===== config.mk =====
export PLATFORM = ihp-sg13g2
export DESIGN_NAME = td4_program_sequencer
export DESIGN_NICKNAME = d
export VERILOG_FILES = /design/src/rtl/td4_program_sequencer.sv
export SDC_FILE = /design/constraint.sdc
export NUM_CORES = 1
export LEC_CHECK = 0
export ABC_AREA = 1
export BUFFER_PORTS_ARGS = -buffer_cell sg13g2_buf_2
export CORE_MARGIN = 18
export CORE_UTILIZATION = 55
export DETAILED_ROUTE_END_ITERATION = 10
export GPL_TIMING_DRIVEN = 0
export PLACE_DENSITY_LB_ADDON = 0.12
export SLEW_MARGIN = 5
export SYNTH_ARGS = -nofsm -noshare
export SYNTH_HDL_FRONTEND = slang
export SYNTH_SLANG_ARGS = --single-unit
export TNS_END_PERCENT = 100

===== constraint.sdc =====
create_clock -name clk -period 2.3 [get_ports clk]
set_input_delay 0.345 -clock clk [delete_from_list [all_inputs] [get_ports clk]]
set_output_delay 0.345 -clock clk [all_outputs]
set_load 0.01 [all_outputs]

===== src/rtl/td4_program_sequencer.sv =====
// td4_program_sequencer
// Program store and execution controller for a 4-bit TD4-style core.
// Holds 16 x 8-bit program words, presents {opcode, immediate} for the
// core's PC, and issues per-instruction step pulses under HALT / RUN /
// STEP / CLEAR commands with a run-rate divider and a PC breakpoint.
//
// Handshake: a program write happens on a cycle where load_valid and
// load_ready are both high; load_ready is high only while halted (IDLE),
// and load_valid may be held or dropped freely without side effects.
// Commands have no ready: cmd_valid is sampled every cycle and a command
// that the current state does not accept is dropped.
module td4_program_sequencer (
  input  logic       clk,
  input  logic       rst,
  input  logic       load_valid,
  output logic       load_ready,
  input  logic [3:0] load_addr,
  input  logic [7:0] load_data,
  input  logic       cmd_valid,
  input  logic [1:0] cmd,
  input  logic [7:0] div,
  input  logic       bp_en,
  input  logic [3:0] bp_addr,
  input  logic [3:0] pc_in,
  output logic [3:0] opcode,
  output logic [3:0] immediate,
  output logic       cpu_step,
  output logic       cpu_rst,
  output logic       halted,
  output logic       bp_hit,
  output logic [7:0] step_count,
  output logic [1:0] dbg_state
);

  typedef enum logic [1:0] {
    S_IDLE  = 2'd0,
    S_RUN   = 2'd1,
    S_STEP  = 2'd2,
    S_CLEAR = 2'd3
  } state_t;

  localparam logic [1:0] CMD_HALT  = 2'b00;
  localparam logic [1:0] CMD_RUN   = 2'b01;
  localparam logic [1:0] CMD_STEP  = 2'b10;
  localparam logic [1:0] CMD_CLEAR = 2'b11;

  logic [7:0] mem_q [16];
  state_t     state_q;
  logic [7:0] div_cnt_q;
  logic       clr_cnt_q;
  logic       bp_hit_q;
  logic [7:0] step_count_q;

  logic       div_hit;
  logic       bp_match;
  logic       halt_cmd;
  logic       clear_cmd;
  logic       load_fire;
  logic [7:0] cur_word;

  // Decode of the current state plus live div / pc / command inputs.
  always_comb begin
    div_hit   = (div_cnt_q == div);
    bp_match  = bp_en && (pc_in == bp_addr);
    halt_cmd  = cmd_valid && (cmd == CMD_HALT);
    clear_cmd = cmd_valid && (cmd == CMD_CLEAR);
    load_fire = load_valid && (state_q == S_IDLE);
    cur_word  = mem_q[pc_in];
    // A RUN step fires only on exact divider equality, never before a
    // breakpointed instruction, and never in the cycle HALT is sampled.
    cpu_step  = (state_q == S_STEP) ||
                ((state_q == S_RUN) && div_hit && !bp_match && !halt_cmd);
  end

  assign opcode     = cur_word[7:4];
  assign immediate  = cur_word[3:0];
  assign load_ready = (state_q == S_IDLE);
  assign halted     = (state_q == S_IDLE);
  assign cpu_rst    = (state_q == S_CLEAR);
  assign bp_hit     = bp_hit_q;
  assign step_count = step_count_q;
  assign dbg_state  = state_q;

  // Program memory: cleared by reset, written only through the load handshake.
  always_ff @(posedge clk) begin
    if (rst) begin
      for (int i = 0; i < 16; i++) mem_q[i] <= 8'h00;
    end else if (load_fire) begin
      mem_q[load_addr] <= load_data;
    end
  end

  // Control FSM with divider, clear timer, breakpoint flag and step counter.
  always_ff @(posedge clk) begin
    if (rst) begin
      state_q      <= S_IDLE;
      div_cnt_q    <= 8'd0;
      clr_cnt_q    <= 1'b0;
      bp_hit_q     <= 1'b0;
      step_count_q <= 8'd0;
    end else begin
      // Saturating count; a CLEAR entry below takes priority over it.
      if (cpu_step && (step_count_q != 8'hFF)) step_count_q <= step_count_q + 8'd1;
      case (state_q)
        S_IDLE: begin
          if (cmd_valid) begin
            case (cmd)
              CMD_RUN: begin
                state_q   <= S_RUN;
                div_cnt_q <= 8'd0;
                bp_hit_q  <= 1'b0;
              end
              CMD_STEP: begin
                state_q  <= S_STEP;
                bp_hit_q <= 1'b0;
              end
              CMD_CLEAR: begin
                state_q      <= S_CLEAR;
                clr_cnt_q    <= 1'b0;
                bp_hit_q     <= 1'b0;
                step_count_q <= 8'd0;
              end
              default: ;
            endcase
          end
        end
        S_RUN: begin
          if (clear_cmd) begin
            state_q      <= S_CLEAR;
            clr_cnt_q    <= 1'b0;
            bp_hit_q     <= 1'b0;
            step_count_q <= 8'd0;
          end else if (halt_cmd) begin
            state_q <= S_IDLE;
          end else if (div_hit) begin
            div_cnt_q <= 8'd0;
            if (bp_match) begin
              state_q  <= S_IDLE;
              bp_hit_q <= 1'b1;
            end
          end else begin
            // Free-running wrap: lowering div below the count never
            // produces an early step.
            div_cnt_q <= div_cnt_q + 8'd1;
          end
        end
        S_STEP: begin
          state_q <= S_IDLE;
        end
        S_CLEAR: begin
          if (clr_cnt_q) state_q <= S_IDLE;
          else           clr_cnt_q <= 1'b1;
        end
        default: state_q <= S_IDLE;
      endcase
    end
  end

endmodule


==> results.py, run 1 <==
metrics = {
    "placed_design": {
        "dpl-instance-area_sq_mm": 0.01552,
        "portBuffers": 53,
        "place.gp.congestion": 0.4715,
        "dp_hpwl_um": 24310,
    },
    "sta": {
        "post-route-period-util": 0.9089,
        "max_freq_mhz": 478.4,
        "drv_fanout": 1,
        "slew_violations": 0,
        "setup_viol": 0,
        "tightest_slew_ns": 0.3346,
        "rsz0062_at_grt": "no",
        "period_needed_ns": 2.090,
        "clock_skew_ns": 0.003917,
        "max_slew_margin": 0.8666,
        "hold-worst-slack_ns": 0.2800,
        "final.setup.tns_ns": 0,
        "finalHoldViolCount": 0,
    },
    "logic_synthesis": {
        "synth_seq_cells": 148,
        "ys_types": 30,
        "synth_ff_type": "dfrbpq_1",
        "synthSimpleGateAreaFrac": 0.2165,
        "synthMuxAreaShare": 0,
        "yosysTopAreaCell": "dfrbpq_1",
        "synth-xor-area-share": 0.01058,
        "yosys_warnings": 1,
        "synth_compound_area_frac": 0.1771,
        "synthTopCellsByArea": "dfrbpq_1 53%, o21ai_1 12%, nand2_1 9.6%",
        "syn_inst": 907,
        "syn_area_sq_mm": 0.01373,
        "yosysSeqAreaShare": 0.5282,
        "syn-mean-instance-area_sq_um": 15.13,
        "synth_comb_area_leader": "simple AND/OR/NAND/NOR gates",
        "netlist.area_leader.share": 0.5282,
    },
    "global_routing": {
        "grt_pass1_vias": 6915,
        "antenna_found_initial": 0,
        "grt_start_max_net_pins": 17,
        "track_usage": 0.1138,
        "grt.overflow.total": 0,
        "grt_pass1_wl_um": 47560,
    },
    "cts": {
        "h-tree-depth": 5,
        "post-cts-setup-buffer-count": 0,
        "cts-resized-gates": 0,
        "clk_path_buf_depth": 3,
        "path_clk_slew_ns": 0.02,
        "clkLatencyLatePin_ns": 0.37,
        "cts_inserted_buffers": 49,
        "cts_tree": "done",
        "clkSinkCount": 148,
        "cts-root-buf": "buf_8",
        "hold_buffers": 0,
    },
    "setup_path": {
        "cp_data_arrival_time_ns": 1.75,
        "cp-start-kind": "input pin",
        "crit_chain": "buf_2, buf_1, buf_1, buf_2, buf_1, nand2_1, nand3_1, nand3_1, a22oi_1, buf_2",
        "crit_fanout": 8,
        "cp_num_cells": 10,
        "crit_buf_inv": 6,
        "cp.required_ns": 1.96,
        "worst_path_max_delay_cell": "buf_1",
        "path_class": "input pin to primary output",
        "crit_path_end_kind": "primary output",
        "reg2reg_depth": 7,
        "cpPeakStageDelay_ns": 0.27,
        "path_delay_family": "buffers and inverters",
    },
    "routing": {
        "ant_nets": 0,
        "wl_per_cell_um": 26.18,
        "wl_um": 31470,
        "drtIter0Drc": 445,
        "via_per_inst": 5.723,
        "dr_total_vias": 6879,
        "drc": 0,
        "first_pass_iters": 4,
    },
    "worst_hold_path": {
        "hold_depth": 4,
        "hp-class": "input pin to flip-flop",
    },
    "status": {
        "violations": "max-fanout violations",
        "status": "finished, violations left",
    },
    "finish": {
        "num_antenna_cells": 0,
        "syn_to_final_growth_pct": 24.51,
        "final_common_cell": "nand2_1",
        "drive_above_1_share": 0.1348,
        "fill_cells": 1220,
        "design_area_sq_mm": 0.01709,
        "final_cell_mix": "182 x nand2_1, 176 x o21ai_1, 148 x dfrbpq_1, 148 x tiehi, 94 x inv_1",
        "finalNetCount": 1227,
    },
    "die": {
        "tap_cells": 0,
        "std_cell_rows": 41,
        "die-area_sq_mm": 0.03763,
        "die_y_um": 194.0,
        "die_x_um": 194.0,
        "core-area_sq_mm": 0.02440,
        "start_util": 0.5625,
        "io_pins": 58,
    },
    "pwr": {
        "power_density_mw_per_mm2": 413.9,
        "p_leak_nw": 549.6,
        "ir_worst_vdd_mv": 18.40,
    },
    "run": {
        "timing.max_cap.violations": 0,
    },
}
## registers in the layout (all words and copies together) (netlist names)
register,flops
mem_q,128
bp_hit,1
dbg_state,2
clr_cnt_q,1
step_count,8
div_cnt_q,8
## synthesized netlist by cell type, types with 5 or more instances
cell / number
inv_1: 82
o21ai_1: 176
nor2b_1: 7
a21oi_1: 54
nand3_1: 67
nand2b_1: 24
a21oi_2: 17
nor2_1: 31
nor2_2: 5
xor2_1: 9
nor3_1: 9
buf_1: 35
dfrbpq_1: 148
buf_2: 5
a22oi_1: 5
nand2_1: 182
nand2_2: 18
## through the flow
| stage | power (mW) | setup WS (ns) | instances | utilization |
|---|---|---|---|---|
| 6_report | 7.074 | 0.2096 | 1202 | 0.7004 |
| 5_1_grt | 7.257 | 0.1354 | 1202 | 0.7004 |
| 4_1_cts | 7.068 | 0.2352 | 1202 | 0.7004 |
| 3_5_place_dp | 4.086 | 0.2416 | 1141 | 0.6361 |
| 3_3_place_gp | 4.061 | 0.4879 | 1107 | 0.6260 |
| 2_1_floorplan | 3.904 | 0.9265 | 1054 | - |
## cell families after synthesis
family	after synthesis
buffers and inverters	133
flip-flops	148
AND/OR/NAND/NOR	360
AO/OA/AOI/OAI	255
other	1
XOR/XNOR	10
## area by class of cell
class                   instances  area [sq um]  share of cell area
plain buffers                  47         437.3             0.02559
clock buffers                  49          1504             0.08801
flip-flops and latches        148          7250              0.4242
repair buffers                 87         727.6             0.04257
tie cells                     148          1074             0.06285
multi-input cells             625          5548              0.3247
inverters                      86         482.6             0.02824
clock inverters                12         65.32            0.003822
## report_power, final
group          switching, mW  total, mW  internal, mW
logic                  0.332      0.493         0.161
registers             0.0214       3.57          3.55
clock network          0.928       3.01          2.08
total                   1.28       7.07          5.79
## routing by layer
layer   track usage  wire (um)
Metal2       0.2769      15580
Metal3       0.1828      14220
Metal4     0.005810       1617
Metal5            0         52
## worst paths after layout
kind	end	slack, ns	start
min reg2reg	mem_q[12][3]	0.29	mem_q[12][3]
min	bp_hit	0.28	rst
max reg2reg	mem_q[13][1]	0.98	dbg_state[1]
max	opcode[1]	0.21	pc_in[2]
## worst register-to-register path, stage by stage, from the launching register on
cell	delay, ns
dfrbpq_1	0.22
nor2_2	0.18
and3_1	0.18
nand2_1	0.07
nor2_1	0.07
buf_4	0.15
nand2_2	0.15
o21ai_1	0.15
No activity file was read; power rests on OpenSTA's default activity.
==> run 2: changes to the inputs <==
--- a/config.mk
+++ b/config.mk
@@ -8,7 +8,7 @@
 export ABC_AREA = 1
 export BUFFER_PORTS_ARGS = -buffer_cell sg13g2_buf_2
 export CORE_MARGIN = 18
-export CORE_UTILIZATION = 55
+export CORE_UTILIZATION = 50
 export DETAILED_ROUTE_END_ITERATION = 10
 export GPL_TIMING_DRIVEN = 0
 export PLACE_DENSITY_LB_ADDON = 0.12
==> constraint.sdc (replaced) <==
create_clock -name clk -period 2.28 [get_ports clk]
set_input_delay 0.342 -clock clk [delete_from_list [all_inputs] [get_ports clk]]
set_output_delay 0.342 -clock clk [all_outputs]
set_load 0.01 [all_outputs]
==> run 2 against run 1 <==
  * The flow still finishes with violations (max-fanout violations)
  * Critical path depth up 2
  * Sequential power up 1%
  * Sequential cell count unchanged
  * Core utilization down 6.4 points
  * Non-clock buffer count unchanged
  * Largest cell class unchanged
  * Largest power group unchanged
  * Clock power about the same
  * Setup slack worse by 0.085 ns
  * Sequential share of layout area unchanged
  * Die area up 8.1%
==> results.py, run 2 (synthesized netlist as in run 1, its figures left out) <==
metrics = {
    "global_routing": {
        "antenna_found_initial": 0,
        "track_usage": 0.1055,
        "grt.overflow.total": 0,
        "grt_pass1_vias": 6911,
        "grt_pass1_wl_um": 48470,
        "grt_start_max_net_pins": 17,
    },
    "placed_design": {
        "place.gp.congestion": 0.5056,
        "dp_hpwl_um": 24350,
        "portBuffers": 53,
    },
    "routing": {
        "metal2_length_um": 15280,
        "wl_um": 31960,
        "first_pass_iters": 5,
        "route.metal3.wl_um": 14760,
        "via_per_inst": 5.753,
        "wl_per_cell_um": 26.59,
        "top_layer": "Metal5",
        "drtIter0Drc": 433,
        "drc": 0,
        "ant_nets": 0,
        "dr_total_vias": 6915,
        "wl_metal4_um": 1798,
    },
    "finish": {
        "multi_input_area_sq_mm": 0.005548,
        "syn_to_final_growth_pct": 24.51,
        "fill_cells": 1397,
        "final_common_cell": "nand2_1",
        "regMostFlops": "mem_q",
        "largest_reg_flops": 128,
        "final_cell_mix": "182 x nand2_1, 176 x o21ai_1, 148 x dfrbpq_1, 148 x tiehi, 94 x inv_1",
        "ff_latch_area_sq_mm": 0.007250,
        "finalNetCount": 1227,
        "drive_above_1_share": 0.1348,
        "fin_util": 0.6368,
        "num_antenna_cells": 0,
    },
    "setup_path": {
        "crit_fanout": 8,
        "cp-start-kind": "input pin",
        "r2r_slack_ns": 0.95,
        "worstReg2RegEnd": "mem_q[14][1]",
        "crit_chain": "buf_8, inv_4, buf_8, buf_1, buf_1, buf_1, a21oi_1, o21ai_1, nand3_1, nand3_1, nand2_1, buf_2",
        "path_class": "input pin to primary output",
        "crit_path_end_kind": "primary output",
        "cp_common_cell": "buf_1",
        "cpPeakStageDelay_ns": 0.27,
        "worst_path_max_delay_cell": "buf_1",
        "worstReg2RegStart": "dbg_state[1]",
        "reg2reg_depth": 7,
        "cp.required_ns": 1.94,
        "cp_data_arrival_time_ns": 1.81,
    },
    "cts": {
        "cts-root-buf": "buf_8",
        "h-tree-depth": 5,
        "post-cts-setup-buffer-count": 0,
        "cts_inserted_buffers": 49,
        "path_clk_slew_ns": 0.03,
        "clkLatencyLatePin_ns": 0.38,
        "cts-resized-gates": 0,
        "clkSinkCount": 148,
        "cts_tree": "done",
        "clk_path_buf_depth": 3,
        "hold_buffers": 0,
    },
    "worst_hold_path": {
        "hp-start": "rst",
        "hold_depth": 3,
        "hold_end": "dbg_state[1]",
        "hp-class": "input pin to flip-flop",
    },
    "sta": {
        "max_freq_mhz": 463.9,
        "rsz0062_at_grt": "no",
        "final.setup.tns_ns": 0,
        "post-route-period-util": 0.9454,
        "max_slew_margin": 0.8665,
        "setup_viol": 0,
        "finalHoldViolCount": 0,
        "clock_skew_ns": 0.01188,
        "slew_violations": 0,
        "period_needed_ns": 2.155,
        "drv_fanout": 1,
        "tightest_slew_ns": 0.3347,
    },
    "run": {
        "timing.max_cap.violations": 0,
    },
    "pwr": {
        "p_leak_nw": 701.9,
        "power_density_mw_per_mm2": 417.0,
        "ir_worst_vdd_mv": 6.399,
        "p_total_mw": 7.127,
    },
    "die": {
        "core-area_sq_mm": 0.02684,
        "start_util": 0.5114,
        "die-area_sq_mm": 0.04068,
        "die_x_um": 201.7,
        "io_pins": 58,
        "tap_cells": 0,
        "die_y_um": 201.7,
        "std_cell_rows": 43,
    },
    "status": {
        "status": "finished, violations left",
        "violations": "max-fanout violations",
    },
}
[run 2: worst max-delay path, delay by kind of cell]
family	cells	cell delay (ns)
buf+inv	7	0.93
simple gates	3	0.35
compound gates	2	0.20
[run 2: worst max-delay path by stage]
stage / from / to / slack [ns] / cells after the start
2_1_floorplan: pc_in[2] / immediate[0] / 0.91 / 7
3_3_place_gp: pc_in[2] / immediate[0] / 0.51 / 8
3_5_place_dp: pc_in[0] / opcode[2] / 0.17 / 12
4_1_cts: pc_in[0] / opcode[2] / 0.16 / 12
5_1_grt: pc_in[0] / opcode[2] / 0.03 / 12
6_report: pc_in[0] / opcode[2] / 0.12 / 12
[run 2: stage by stage]
stage	cells	instance area [sq um]	hold slack [ns]	worst slack (ns)
5_1_grt	1202	17090	0.2698	0.02529
4_1_cts	1202	17090	0.2710	0.1562
3_5_place_dp	1141	15520	0.2810	0.1680
6_report	1202	17090	0.2732	0.1245
2_1_floorplan	1054	14790	0.2657	0.9125
3_3_place_gp	1107	15270	0.2755	0.5115
[run 2: power by group]
part | internal (mW) | switching (mW)
Clock | 2.09 | 0.929
Combinational | 0.162 | 0.334
Sequential | 3.58 | 0.0220
Total | 5.84 | 1.29
[run 2: cell type report]
cell class / instances / area share
sequential: 148 / 0.4242
multi-input combinational: 625 / 0.3247
clock buffer: 49 / 0.08801
tie: 148 / 0.06285
timing repair buffer: 87 / 0.04257
inverter: 86 / 0.02824
buffer: 47 / 0.02559
clock inverter: 12 / 0.003822
[run 2: per-layer routing]
metal	global-route usage	vias up
Metal1	-	3545
Metal2	0.2517	3155
Metal3	0.1745	207
Metal4	0.004883	8
Metal5	0	-
==> run 3: changes to the inputs <==
--- a/config.mk
+++ b/config.mk
@@ -5,10 +5,11 @@
 export SDC_FILE = /design/constraint.sdc
 export NUM_CORES = 1
 export LEC_CHECK = 0
-export ABC_AREA = 1
+export ABC_AREA = 0
 export BUFFER_PORTS_ARGS = -buffer_cell sg13g2_buf_2
 export CORE_MARGIN = 18
 export CORE_UTILIZATION = 50
+export CTS_BUF_LIST = sg13g2_buf_4
 export DETAILED_ROUTE_END_ITERATION = 10
 export GPL_TIMING_DRIVEN = 0
 export PLACE_DENSITY_LB_ADDON = 0.12
==> run 3 against run 2 <==
  * The flow still finishes with violations (max-fanout violations)
  * Register-to-register slack worse by 0.25 ns
  * Critical path depth down 6
  * Synthesized area up 6.9%
  * Clock power down 51%
  * Critical path type unchanged
  * Largest cell class unchanged
  * Largest power group unchanged
  * Highest routed layer is now Metal4
==> results.py, run 3 <==
metrics = {
    "routing": {
        "route.metal3.wl_um": 12680,
        "dr_total_vias": 5771,
        "wl_um": 28550,
        "ant_nets": 0,
        "wl_per_cell_um": 29.02,
        "wl_metal4_um": 999,
        "metal2_length_um": 14880,
        "via_per_inst": 5.865,
        "drtIter0Drc": 302,
        "first_pass_iters": 5,
        "drc": 0,
    },
    "pwr": {
        "p_total_mw": 5.588,
        "power_density_mw_per_mm2": 325.5,
        "ir_worst_vdd_mv": 5.019,
        "p_leak_nw": 819.8,
    },
    "sta": {
        "setup_viol": 0,
        "rsz0062_at_grt": "no",
        "post-route-period-util": 0.9595,
        "drv_fanout": 1,
        "final.setup.tns_ns": 0,
        "max_freq_mhz": 457.1,
        "tightest_slew_ns": 0.4811,
        "setup_ws_ns": 0.09232,
        "clock_skew_ns": 0.008908,
        "max_slew_margin": 0.8081,
        "period_needed_ns": 2.188,
        "hold-worst-slack_ns": 0.2407,
        "finalHoldViolCount": 0,
        "slew_violations": 0,
    },
    "cts": {
        "clkSinkCount": 148,
        "hold_buffers": 0,
        "cts_inserted_buffers": 49,
        "path_clk_slew_ns": 0.04,
        "cts-root-buf": "buf_4",
        "clk_path_buf_depth": 3,
        "clkLatencyLatePin_ns": 0.39,
        "cts_tree": "done",
        "h-tree-depth": 5,
    },
    "logic_synthesis": {
        "netlist.area_leader.share": 0.4942,
        "synth_seq_cells": 148,
        "synthTopCellsByArea": "dfrbpq_1 49%, mux2_1 17%, mux4_1 10%",
        "ys_types": 32,
        "yosys_warnings": 1,
        "synth_ff_type": "dfrbpq_1",
        "syn-mean-instance-area_sq_um": 21.05,
        "yosysTopAreaCell": "dfrbpq_1",
        "synth_most_common_cell": "dfrbpq_1",
        "syn_inst": 697,
        "syn_area_sq_mm": 0.01467,
        "yosysSeqAreaShare": 0.4942,
        "synth_common_cells": "148 x dfrbpq_1, 134 x mux2_1, 132 x nor2b_1",
    },
    "placed_design": {
        "portBuffers": 39,
        "place_inst": 920,
        "place.gp.congestion": 0.4750,
        "dp_slack_ns": 0.08755,
        "dp_hpwl_um": 22090,
    },
    "finish": {
        "syn_to_final_growth_pct": 16.99,
        "final_cell_mix": "148 x dfrbpq_1, 148 x tiehi, 134 x mux2_1",
        "fill_cells": 1533,
        "largest_reg_flops": 128,
        "num_antenna_cells": 0,
        "finalNetCount": 1009,
        "drive_above_1_share": 0.1270,
        "regMostFlops": "mem_q",
        "stdcell_count": 984,
    },
    "die": {
        "start_util": 0.5047,
        "die-area_sq_mm": 0.04297,
        "tap_cells": 0,
        "die_x_um": 207.3,
        "die_y_um": 207.3,
        "io_pins": 58,
        "std_cell_rows": 45,
        "core-area_sq_mm": 0.02907,
    },
    "global_routing": {
        "grt_pass1_wl_um": 44160,
        "grt_start_max_net_pins": 17,
        "grt_pass1_vias": 6277,
        "grt.overflow.total": 0,
        "track_usage": 0.09114,
        "antenna_found_initial": 0,
    },
    "status": {
        "violations": "max-fanout violations",
        "status": "finished, violations left",
    },
    "setup_path": {
        "cp-start-kind": "input pin",
        "cp.required_ns": 1.94,
        "crit_fanout": 8,
        "reg2reg_depth": 9,
        "worstReg2RegStart": "dbg_state[1]",
        "crit_path_end_kind": "primary output",
        "endpoint": "opcode[2]",
        "path_class": "input pin to primary output",
        "cp_data_arrival_time_ns": 1.85,
        "r2r_slack_ns": 0.70,
        "crit_start": "pc_in[2]",
        "worstReg2RegEnd": "div_cnt_q[2]",
    },
    "worst_hold_path": {
        "hp-class": "input pin to flip-flop",
    },
    "run": {
        "timing.max_cap.violations": 0,
    },
}
## run 3: cell types whose count changed in the layout (fill, tap and decap cells not counted), moves of 36 or more
cell	previous run	this run
a21oi_1	54	15
buf_4	3	53
buf_8	37	1
inv_1	94	25
mux2_1	0	134
mux4_1	0	40
nand2_1	182	10
nand3_1	67	11
nor2b_1	7	132
o21ai_1	176	4
## run 3: worst min path at each step
stage	depth (start not counted)	slack, ns	end	startpoint
after floorplan	2	0.28	clr_cnt_q	clr_cnt_q
after global placement	2	0.30	clr_cnt_q	clr_cnt_q
after detailed placement	2	0.31	clr_cnt_q	clr_cnt_q
after CTS	2	0.22	mem_q[1][6]	load_data[6]
after global routing	2	0.21	mem_q[8][6]	load_data[6]
final	2	0.24	mem_q[8][6]	load_data[6]
## run 3: what timing repair did
item / 4_1_cts / 5_1_grt
setup buffers: 0 / 1
gates resized for setup: 0 / 1
setup endpoints to repair: 0 / 1
hold endpoints to repair: 0 / 0
## run 3: metrics by stage
stage            util  cell area (sq um)
3_5_place_dp   0.5629              16360
4_1_cts        0.5896              17140
3_3_place_gp   0.5536              16090
6_report       0.5905              17160
5_1_grt        0.5905              17160
2_1_floorplan       -              15740
## run 3: cells by family (layout without fill, tap and decap cells)
logic type             after synthesis  count (layout)  share of synthesized area
AO/OA/AOI/OAI                       38              38                    0.02843
XOR/XNOR                            13              13                    0.01286
buffers and inverters               91             231                    0.04984
flip-flops                         148             148                     0.4942
multiplexers                       174             174                     0.2696
other                                1             148                  0.0004947
AND/OR/NAND/NOR                    232             232                     0.1446
## run 3: power breakdown
part	switching, mW	internal, mW	total (mW)
logic	0.280	0.238	0.519
registers	0.0157	3.57	3.58
clock network	0.685	0.800	1.49
total	0.981	4.61	5.59
## run 3: critical path, stage by stage
cell    delay (ns)
buf_1         0.21
buf_2         0.19
buf_1         0.40
mux4_1        0.35
mux4_1        0.24
buf_2         0.11
## run 3: routing by layer
metal / track usage / share of wire
Metal4: 0.002698 / 0.035
Metal2: 0.2276 / 0.52
Metal3: 0.1434 / 0.44
Metal5: 0 / 0
## run 3: area by class of cell
| type | instances | area, sq um | share of cell area |
|---|---|---|---|
| buffer | 78 | 660.4 | 0.03848 |
| clock buffer | 49 | 711.2 | 0.04144 |
| clock inverter | 12 | 65.32 | 0.003806 |
| inverter | 13 | 70.76 | 0.004123 |
| multi-input combinational | 457 | 6688 | 0.3896 |
| sequential | 148 | 7250 | 0.4224 |
| tie | 148 | 1074 | 0.06258 |
| timing repair buffer | 79 | 644.1 | 0.03753 |
